## src/rtl/uart_tx.sv

```systemverilog
// rtl/uart_tx.sv - UART 8N1/8N2 transmitter draining a registered-output TX FIFO
//
// Pops one byte per frame from the TX FIFO and serialises it LSB-first as
// start bit, DATA_WIDTH data bits, STOP_BITS stop bits.
//
// Ports:
//   clk              - single clock, rising edge
//   rst              - asynchronous active-low reset
//   enable_in        - permits starting a new frame (sampled in IDLE / end of STOP)
//   fifo_data_in     - FIFO data_out, valid the cycle after a pop
//   fifo_empty_in    - FIFO empty flag
//   fifo_read_en_out - one-cycle pop strobe to the FIFO
//   tx_out           - serial line, idles high
//   busy_out         - high whenever the FSM is not in IDLE
//   frame_done_out   - one-cycle pulse in the final cycle of the last stop bit

module uart_tx #(
    parameter int DATA_WIDTH   = 8,
    parameter int CLKS_PER_BIT = 434,
    parameter int STOP_BITS    = 1
) (
    input  logic                  clk,
    input  logic                  rst,
    input  logic                  enable_in,
    input  logic [DATA_WIDTH-1:0] fifo_data_in,
    input  logic                  fifo_empty_in,
    output logic                  fifo_read_en_out,
    output logic                  tx_out,
    output logic                  busy_out,
    output logic                  frame_done_out
);

    localparam int BAUD_W = (CLKS_PER_BIT > 1) ? $clog2(CLKS_PER_BIT) : 1;
    localparam int BIT_W  = (DATA_WIDTH > 1) ? $clog2(DATA_WIDTH) : 1;

    localparam logic [BAUD_W-1:0] BAUD_LAST = BAUD_W'(CLKS_PER_BIT - 1);
    // frame_done_out is registered, so it is set one cycle ahead of the
    // final stop-bit cycle.
    localparam logic [BAUD_W-1:0] BAUD_PRE  = BAUD_W'(CLKS_PER_BIT - 2);
    localparam logic [BIT_W-1:0]  BIT_LAST  = BIT_W'(DATA_WIDTH - 1);
    localparam logic              STOP_LAST = (STOP_BITS == 2);

    typedef enum logic [2:0] {
        IDLE  = 3'd0,
        POP   = 3'd1,
        LOAD  = 3'd2,
        START = 3'd3,
        DATA  = 3'd4,
        STOP  = 3'd5
    } state_t;

    state_t                state;
    logic [BAUD_W-1:0]     baud_cnt;
    logic [BIT_W-1:0]      bit_cnt;
    logic                  stop_cnt;
    logic [DATA_WIDTH-1:0] shift;
    logic [DATA_WIDTH-1:0] shift_next;
    logic                  start_ok;

    assign shift_next = shift >> 1;
    assign start_ok   = enable_in && !fifo_empty_in;

    // tx_out is loaded with the level of the state being entered, so it is
    // always a flop output and changes exactly on the bit boundary.
    always_ff @(posedge clk or negedge rst) begin
        if (!rst) begin
            state            <= IDLE;
            baud_cnt         <= '0;
            bit_cnt          <= '0;
            stop_cnt         <= 1'b0;
            shift            <= '0;
            tx_out           <= 1'b1;
            fifo_read_en_out <= 1'b0;
            busy_out         <= 1'b0;
            frame_done_out   <= 1'b0;
        end else begin
            fifo_read_en_out <= 1'b0;
            frame_done_out   <= 1'b0;
            case (state)
                IDLE: begin
                    tx_out <= 1'b1;
                    if (start_ok) begin
                        state            <= POP;
                        fifo_read_en_out <= 1'b1;
                        busy_out         <= 1'b1;
                    end
                end
                POP: begin
                    // FIFO output is registered: data appears next cycle.
                    state <= LOAD;
                end
                LOAD: begin
                    shift    <= fifo_data_in;
                    baud_cnt <= '0;
                    tx_out   <= 1'b0;
                    state    <= START;
                end
                START: begin
                    if (baud_cnt == BAUD_LAST) begin
                        baud_cnt <= '0;
                        bit_cnt  <= '0;
                        tx_out   <= shift[0];
                        state    <= DATA;
                    end else begin
                        baud_cnt <= baud_cnt + 1'b1;
                    end
                end
                DATA: begin
                    if (baud_cnt == BAUD_LAST) begin
                        baud_cnt <= '0;
                        shift    <= shift_next;
                        if (bit_cnt == BIT_LAST) begin
                            stop_cnt <= 1'b0;
                            tx_out   <= 1'b1;
                            state    <= STOP;
                        end else begin
                            bit_cnt <= bit_cnt + 1'b1;
                            tx_out  <= shift_next[0];
                        end
                    end else begin
                        baud_cnt <= baud_cnt + 1'b1;
                    end
                end
                STOP: begin
                    tx_out <= 1'b1;
                    if (baud_cnt == BAUD_PRE && stop_cnt == STOP_LAST) begin
                        frame_done_out <= 1'b1;
                    end
                    if (baud_cnt == BAUD_LAST) begin
                        baud_cnt <= '0;
                        if (stop_cnt == STOP_LAST) begin
                            stop_cnt <= 1'b0;
                            if (start_ok) begin
                                state            <= POP;
                                fifo_read_en_out <= 1'b1;
                            end else begin
                                state    <= IDLE;
                                busy_out <= 1'b0;
                            end
                        end else begin
                            stop_cnt <= stop_cnt + 1'b1;
                        end
                    end else begin
                        baud_cnt <= baud_cnt + 1'b1;
                    end
                end
                default: begin
                    state    <= IDLE;
                    tx_out   <= 1'b1;
                    busy_out <= 1'b0;
                end
            endcase
        end
    end

endmodule

```

## config.mk

```make
export PLATFORM = ihp-sg13g2
export DESIGN_NAME = uart_tx
export DESIGN_NICKNAME = d
export VERILOG_FILES = /design/src/rtl/uart_tx.sv
export SDC_FILE = /design/constraint.sdc
export NUM_CORES = 1
export LEC_CHECK = 0
export BUFFER_PORTS_ARGS = -buffer_cell sg13g2_buf_4
export CAP_MARGIN = 25
export CORE_ASPECT_RATIO = 0.8
export CORE_MARGIN = 22
export CORE_UTILIZATION = 55
export CTS_CLUSTER_SIZE = 8
export DETAILED_ROUTE_END_ITERATION = 12
export PLACE_DENSITY = 0.79
export SYNTH_ARGS = -nofsm -noshare
export SYNTH_HDL_FRONTEND = slang
export SYNTH_SLANG_ARGS = --single-unit
```

## constraint.sdc

```tcl
create_clock -name clk -period 1.7 [get_ports clk]
set_clock_uncertainty 0.2 [all_clocks]
set_input_delay 0 -clock clk [delete_from_list [all_inputs] [get_ports clk]]
set_output_delay 0 -clock clk [all_outputs]
set_load 0.005 [all_outputs]
```

After elaboration in Yosys (flattened, before gate mapping)

Index checks and enable logic that the tools add are counted.

Register bits after elaboration: 28
Bits in writable memories: 0
ROM bits: 0
Bits in latches: 0
Input port bits: 12
Memories: 0

Add/sub/neg operators: 3
Reduce and logical (&&, ||, !) cells: 16
Equal/unequal tests: 16
Order comparisons: 0
Bitwise gates (word level): 3
Divide/modulo/power cells: 0
Mux-type cells: 36
Shifts and indexed selects: 0
Multiply operators: 0

Operator list:

| operator            | count |
|---|---|
| $mux 3              | 9 |
| $eq 9x9->1 const B  | 2 |
| $pmux 3 s6          | 1 |
| $pmux 9 s2          | 1 |
| $mux 1              | 17 |
| $ne 2x2->1 const B  | 8 |
| $pmux 8 s2          | 1 |
| $add 9x1->9 const B | 1 |
| $eq 3x3->1 const B  | 3 |
| $mux 9              | 1 |
| $mux 8              | 1 |
| $reduce_and 4->1    | 2 |
| $reduce_bool 2->1   | 4 |
| $eq 3x2->1 const B  | 2 |
| $pmux 3 s2          | 1 |
| $reduce_and 6->1    | 1 |
| $reduce_and 5->1    | 1 |
| $pmux 1 s2          | 2 |
| $pmux 1 s4          | 1 |
| $reduce_or 4->1     | 1 |
| $add 3x1->3 const B | 1 |
| $eq 3x1->1 const B  | 1 |
| $logic_not 3->1     | 1 |
| $not 1->1           | 3 |
| 7 further kinds     | 8 |

Longest topological paths before layout

Gate-level depths: netlist (run 1).

Word-level depth: 6
Depth in mapped cells: 7
Gate-level depth less buffers: 5

Worst setup path before layout (run 1)

Ideal clock, no wire load.

Kind: reg2reg
From: register baud_cnt[1]
To: register shift[0]
Arrival time: 1144 ps
Period minus slack after synthesis: 1466 ps
Stages on the path, launching flop included: 7
Path buffers: 1
Path slack: 234 ps
Setup time: 122 ps
Cells stage by stage: dfrbpq_1 -> nand2b_1 -> nor4_2 -> nand2_2 -> o21ai_1 -> buf_4 -> mux2_1

Cells in the longest elaborated chain, start to end: 3

RTL lines:

| element                           | RTL line | text |
|---|---|---|
| start, declared                   | 53       | `logic [BAUD_W-1:0] baud_cnt;` |
| start signal, assigned            | 105      | `baud_cnt <= baud_cnt + 1'b1;` |
| start signal, assigned            | 121      | `baud_cnt <= baud_cnt + 1'b1;` |
| start signal, assigned            | 144      | `baud_cnt <= baud_cnt + 1'b1;` |
| $eq 9x9->1                        | 109      | `if (baud_cnt == BAUD_LAST) begin` |
| $ne 2x2->1 (no source line)       | -        |  |
| $reduce_and 2->1 (no source line) | -        |  |
| end signal, assigned              | 93       | `shift <= fifo_data_in;` |
| end signal, assigned              | 111      | `shift <= shift_next;` |
| end, declared                     | 56       | `logic [DATA_WIDTH-1:0] shift;` |

No other way between the ends.
A chain may end at the register's enable or synchronous reset.

Final worst setup path (run 1)

From: register baud_cnt[1]
To: register fifo_read_en_out

Cells in the longest elaborated chain, start to end: 3

RTL lines:

| element              | RTL line | text |
|---|---|---|
| $eq 9x9->1           | 129      | `if (baud_cnt == BAUD_LAST) begin` |
| $mux 1               | 129      |  |
| $pmux 1 s2           | 79       | `case (state)` |
| end signal, assigned | 77       | `fifo_read_en_out <= 1'b0;` |
| end signal, assigned | 84       | `fifo_read_en_out <= 1'b1;` |
| end signal, assigned | 135      | `fifo_read_en_out <= 1'b1;` |
| end, declared        | 27       | `output logic fifo_read_en_out,` |

No other way between the ends.

==> reports/metrics.yaml, run 1 <==
yosys_warnings: 1
cts_buffers: 5
antenna_found_initial: 0
via_per_inst: 6.52
grt_util_all_layers: 0.0552
wl_per_cell_um: 24.6
syn_area_per_cell_um2: 16.7
endpoint_kind: "flop"
syn_to_final_growth_pct: 19.8
p_per_area_nw_per_um2: 480
cts_setup_buffers: 0
insertion_delay_ns: 0.20
crit_required_ns: 1.57
grt_pass1_wl_um: 7960
cts_tree: "built"
vdd_drop_max_uv: 3930
arrival_ns: 1.35
setup_violations: 0
min_period_ns: 1.49
die_area_um2: 13000
p_clk_frac: 0.156
drv_cap: 0
drive_gt1_frac: 0.119
grt_max_degree: 9
hold_ws_ns: 0.109
cp-start-kind: "flop"
taps: 0
yosysSeqAreaShare: 0.490
grt_pass1_vias: 1341
worstReg2RegStart: "baud_cnt[1]"
port-buffer-count: 15
hold_start: "shift[7]"
critPathKind: "flop to flop"
die_x_um: 122
drtIter0Drc: 83
switching_power_uw: 296
place_area_um2: 2960
initial_utilization: 0.571
drv_slew: 0
relSlewSlack: 0.860
p_int_mw: 1.26
synth_seq_cells: 27
synthesis.nets: 174
yosys.cell_types.count: 25
cts.path.max_buffers: 2
hpwlAfterDp_um: 3680
fin_area_um2: 3240
cts.clk_slew.worst_paths_ns: 0.05
die_h_um: 107
multi_input_area_um2: 1270
clock-sinks: 27
routed_wl_um: 4970
nets: 215
fin_crit_sh: 0.875
drtPass1Iterations: 4
cp-startpoint: "baud_cnt[1]"
dr_total_vias: 1317
status: "finished, final reports clean"
cts-htree-levels: 2
root_buffer: "buf_4"
drv_fanout: 0
pin_count: 16
row_count: 16
hold_class: "flop to flop"
fillers: 206
syn_inst: 162
crit_fanout: 7
tns_ns: 0
swShare: 0.191
power_leakage_nw: 118
core_um2: 4730
tightest_slew_ns: 0.352
drc: 0
syn_area_um2: 2700
regArea_um2: 1320
power_frac_seq: 0.697
ant_nets: 0
gp_congestion: 0.476
comb_power_share: 0.147
n_antenna_cell: 0
overflow: 0
rsz0062_at_grt: "false"
finalHoldViolCount: 0
max_freq_mhz: 672
## power groups by stage
stage / combinational, mW / clock [mW] / sequential [mW]
detailed placement: 0.209 / 0 / 1.09
global route: 0.250 / 0.266 / 1.09
global placement: 0.200 / 0 / 1.09
CTS: 0.228 / 0.249 / 1.08
floorplan: 0.145 / 0 / 1.07
finish: 0.228 / 0.242 / 1.08
## area by class of cell
cell class              count  area share
flip-flops and latches     27       0.409
multi-input cells         119       0.392
repair buffers             41       0.160
clock buffers               5      0.0224
inverters                   9      0.0151
clock inverters             1     0.00168
## cells in the mapped netlist
cell / instances / area share
nand4_1: 10 / 0.040
xor2_1: 3 / 0.016
a22oi_1: 3 / 0.012
inv_1: 9 / 0.018
nor2b_1: 4 / 0.013
dfrbpq_1: 27 / 0.49
buf_4: 1 / 0.0054
nand3_1: 12 / 0.040
mux2_1: 16 / 0.11
nand3b_1: 2 / 0.0094
buf_2: 1 / 0.0034
nand2_2: 1 / 0.0040
a221oi_1: 1 / 0.0054
nand2_1: 15 / 0.040
nor3_1: 5 / 0.017
nor2_1: 13 / 0.035
nand2b_2: 1 / 0.0054
o21ai_1: 12 / 0.040
nor4_2: 1 / 0.0081
or4_1: 1 / 0.0054
and2_1: 2 / 0.0067
nand2b_1: 8 / 0.027
and4_1: 3 / 0.016
a21oi_1: 6 / 0.020
buf_1: 5 / 0.013
## final timing paths
kind                                         end  slack [ns]  depth (start not counted)
max in group asynchronous            baud_cnt[3]        0.82                          3
worst min register to register          shift[7]        0.11                          2
worst max register to register  fifo_read_en_out        0.21                          6
worst min-delay path                    shift[7]        0.11                          2
min in group asynchronous               busy_out        0.18                          2
worst max-delay path            fifo_read_en_out        0.21                          6
## per-stage QoR
| step | worst slack [ns] | util | total power, mW | instances |
|---|---|---|---|---|
| after floorplan | 0.234 | - | 1.22 | 162 |
| after global placement | 0.283 | 0.626 | 1.29 | 184 |
| after detailed placement | 0.247 | 0.626 | 1.30 | 184 |
| after CTS | 0.233 | 0.684 | 1.56 | 202 |
| after global routing | 0.100 | 0.684 | 1.61 | 202 |
| final | 0.212 | 0.684 | 1.55 | 202 |
## state kept, by name, summed over array words and instances (netlist names)
signal            cells
tx_out                1
state                 3
shift                 8
bit_cnt               3
fifo_read_en_out      1
baud_cnt              9
frame_done_out        1
busy_out              1
## metal layers
metal   share of wire  track usage  routed length, um  vias to the layer above
Metal3           0.43       0.0834               2120                       29
Metal4          0.025            0                122                        0
Metal1              -            -                  -                      675
Metal2           0.55        0.145               2730                      613
Metal5              0            0                  0                        -
## critical path, cell delays in order (launching register included)
cell and delay, ns:
dfrbpq_1 0.22, nand2b_1 0.11, nor4_2 0.18, buf_1 0.19
nand3_1 0.21, mux2_1 0.17, nor3_1 0.09
## what timing repair did
| action | in CTS | in global routing |
|---|---|---|
| hold buffers | 12 | 0 |
| resized for setup | 0 | 0 |
| hold endpoints to repair | 14 | 0 |
## cells in the final DEF (no fill, tap or decap), drive strengths merged, types with 9 or more instances in the layout
cell type / synthesis / routed
nand4: 10 / 10
nand2b: 9 / 9
dfrbpq: 27 / 27
nand2: 16 / 16
mux2: 16 / 16
inv: 9 / 10
buf: 7 / 34
dlygate4sd3: 0 / 12
o21ai: 12 / 12
nand3: 12 / 12
nor2: 13 / 13
## kinds of logic after synthesis
logic type                Yosys count  share of synthesized area
and+or+nand+nor                    78                      0.268
xor gates and xnor gates            3                     0.0161
muxes                              16                      0.108
buffers and inverters              16                     0.0403
AOI/OAI and AO/OA                  22                     0.0779
DFF                                27                      0.490
(Power assumes the default switching activity.)
==> inputs of run 2 (changes only) <==
Settings changed: HOLD_SLACK_MARGIN from default to 0.12.
==> reports/metrics.yaml, run 2 (same netlist as run 1, synthesis figures left out) <==
final_common_cell: "dfrbpq_1"
wl_per_cell_um: 24.9  # +0.99%
utilization: 0.687  # +0.00345
port-buffer-count: 15  # unchanged
endpoint_kind: "flop"
cts-htree-levels: 2  # unchanged
finalHoldViolCount: 0  # unchanged
die_area_um2: 13000  # unchanged
r2r_slack_ns: 0.22  # about the same
final_cell_mix: "27 x dfrbpq_1, 20 x buf_4, 16 x mux2_1"
crit_fanout: 7  # unchanged
max_freq_mhz: 676  # +0.51%
die_x_um: 122  # unchanged
comb_power_share: 0.151  # +0.004
ant_nets: 0  # unchanged
dr_total_vias: 1320  # +0.23%
drc: 0  # unchanged
largest_register_ff_count: 9  # unchanged
largest_registers: "baud_cnt x9, shift x8"
taps: 0  # unchanged
grt_pass1_wl_um: 8070  # +1.4%
rsz0062_at_grt: "false"
pin_count: 16  # unchanged
cts_setup_buffers: 0  # unchanged
relSlewSlack: 0.863  # +0.00357
crit_required_ns: 1.57  # about the same
p_per_area_nw_per_um2: 480  # about the same
worstReg2RegStart: "baud_cnt[1]"
die_h_um: 107  # unchanged
cts.clk_slew.worst_paths_ns: 0.05  # about the same
p_int_mw: 1.26  # +0.52%
cts.path.max_buffers: 2  # unchanged
critPathKind: "flop to flop"
min_period_ns: 1.48  # -0.00754 ns
nets: 216  # +0.47%
setup_violations: 0  # unchanged
tns_ns: 0  # unchanged
drv_cap: 0  # unchanged
cts_tree: "built"
via_per_inst: 6.50  # -0.27%
drtPass1Iterations: 4  # unchanged
endpoint: "fifo_read_en_out"
n_antenna_cell: 0  # unchanged
hpwlAfterDp_um: 3680  # unchanged
gp_congestion: 0.476  # unchanged
drtIter0Drc: 92  # +11%
antenna_found_initial: 0  # unchanged
swShare: 0.190  # -0.000634
cp-start-kind: "flop"
fin_crit_sh: 0.871  # -0.00444
tightest_slew_ns: 0.343  # -0.00896 ns
hold_class: "flop to flop"
routed_wl_um: 5050  # +1.5%
rr_worst_depth: 6  # unchanged
syn_to_final_growth_pct: 20.4
power_frac_seq: 0.695  # -0.002
p_clk_frac: 0.154  # -0.002
drive_gt1_frac: 0.118  # -0.000585
drv_slew: 0  # unchanged
power_leakage_nw: 117  # -0.67%
root_buffer: "buf_4"
grt_pass1_vias: 1339  # -0.15%
overflow: 0  # unchanged
hold_depth: 1  # -1
grt_max_degree: 9  # unchanged
clock-sinks: 27  # unchanged
row_count: 16  # unchanged
status: "finished, final reports clean"
insertion_delay_ns: 0.20  # about the same
regMostFlops: "baud_cnt"
arrival_ns: 1.35  # about the same
cp-startpoint: "baud_cnt[1]"
vdd_drop_max_uv: 3960  # +0.65%
core_um2: 4730  # unchanged
switching_power_uw: 296  # +0.10%
grt_util_all_layers: 0.0564  # +0.00113
cts_buffers: 5  # unchanged
fillers: 206  # unchanged
drv_fanout: 0  # unchanged
initial_utilization: 0.571  # unchanged
worstReg2RegEnd: "fifo_read_en_out"
[run 2: changes by cell type in the layout (fill, tap and decap cells not counted), sizes merged]
cell | before | now
dlygate4sd3 | 12 | 13
[run 2: worst max-delay path, stage by stage (launching register included)]
cell,delay (ns)
dfrbpq_1,0.22
nand2b_1,0.11
nor4_2,0.18
buf_1,0.19
nand3_1,0.20
mux2_1,0.16
nor3_1,0.09
[run 2: worst min path at each step]
stage	start	end	slack [ns]
floorplan	rst	baud_cnt[0]	-0.10
global placement	fifo_data_in[7]	shift[7]	-0.02
detailed placement	fifo_data_in[7]	shift[7]	-0.02
CTS	shift[2]	shift[2]	0.12
global route	shift[2]	shift[2]	0.13
finish	shift[2]	shift[2]	0.12
[run 2: metrics by stage]
stage / setup slack, ns / std cells / hold slack [ns] / instance area [um2] / power [mW]
4_1_cts: 0.233 / 203 / 0.123 / 3250 / 1.57
3_3_place_gp: 0.283 / 184 / -0.0174 / 2960 / 1.29
6_report: 0.220 / 203 / 0.122 / 3250 / 1.56
5_1_grt: 0.100 / 203 / 0.132 / 3250 / 1.62
3_5_place_dp: 0.247 / 184 / -0.0219 / 2960 / 1.30
2_1_floorplan: 0.234 / 162 / -0.103 / 2700 / 1.22
[run 2: metal layers]
layer,global-route usage,vias up,wire (um)
Metal3,0.0834,37,2110
Metal5,0,-,19
Metal4,0,2,148
Metal1,-,679,-
Metal2,0.151,602,2770
[run 2: cell type report]
type | instances | area (um2) | share of cell area
flip-flops and latches | 27 | 1320 | 0.407
multi-input cells | 119 | 1270 | 0.390
repair buffers | 42 | 533 | 0.164
clock buffers | 5 | 72.6 | 0.0223
inverters | 9 | 49.0 | 0.0151
clock inverters | 1 | 5.44 | 0.00167
[run 2: repair_timing]
| action | in CTS | in global routing |
|---|---|---|
| hold buffers | 13 | 0 |
| hold endpoints to repair | 38 | 0 |
| resized for setup | 0 | 0 |
[run 2: power groups by stage]
stage | Clock, mW | Sequential [mW] | Combinational (mW)
3_5_place_dp | 0 | 1.09 | 0.209
2_1_floorplan | 0 | 1.07 | 0.145
3_3_place_gp | 0 | 1.09 | 0.200
5_1_grt | 0.265 | 1.09 | 0.259
6_report | 0.241 | 1.08 | 0.235
4_1_cts | 0.249 | 1.08 | 0.235
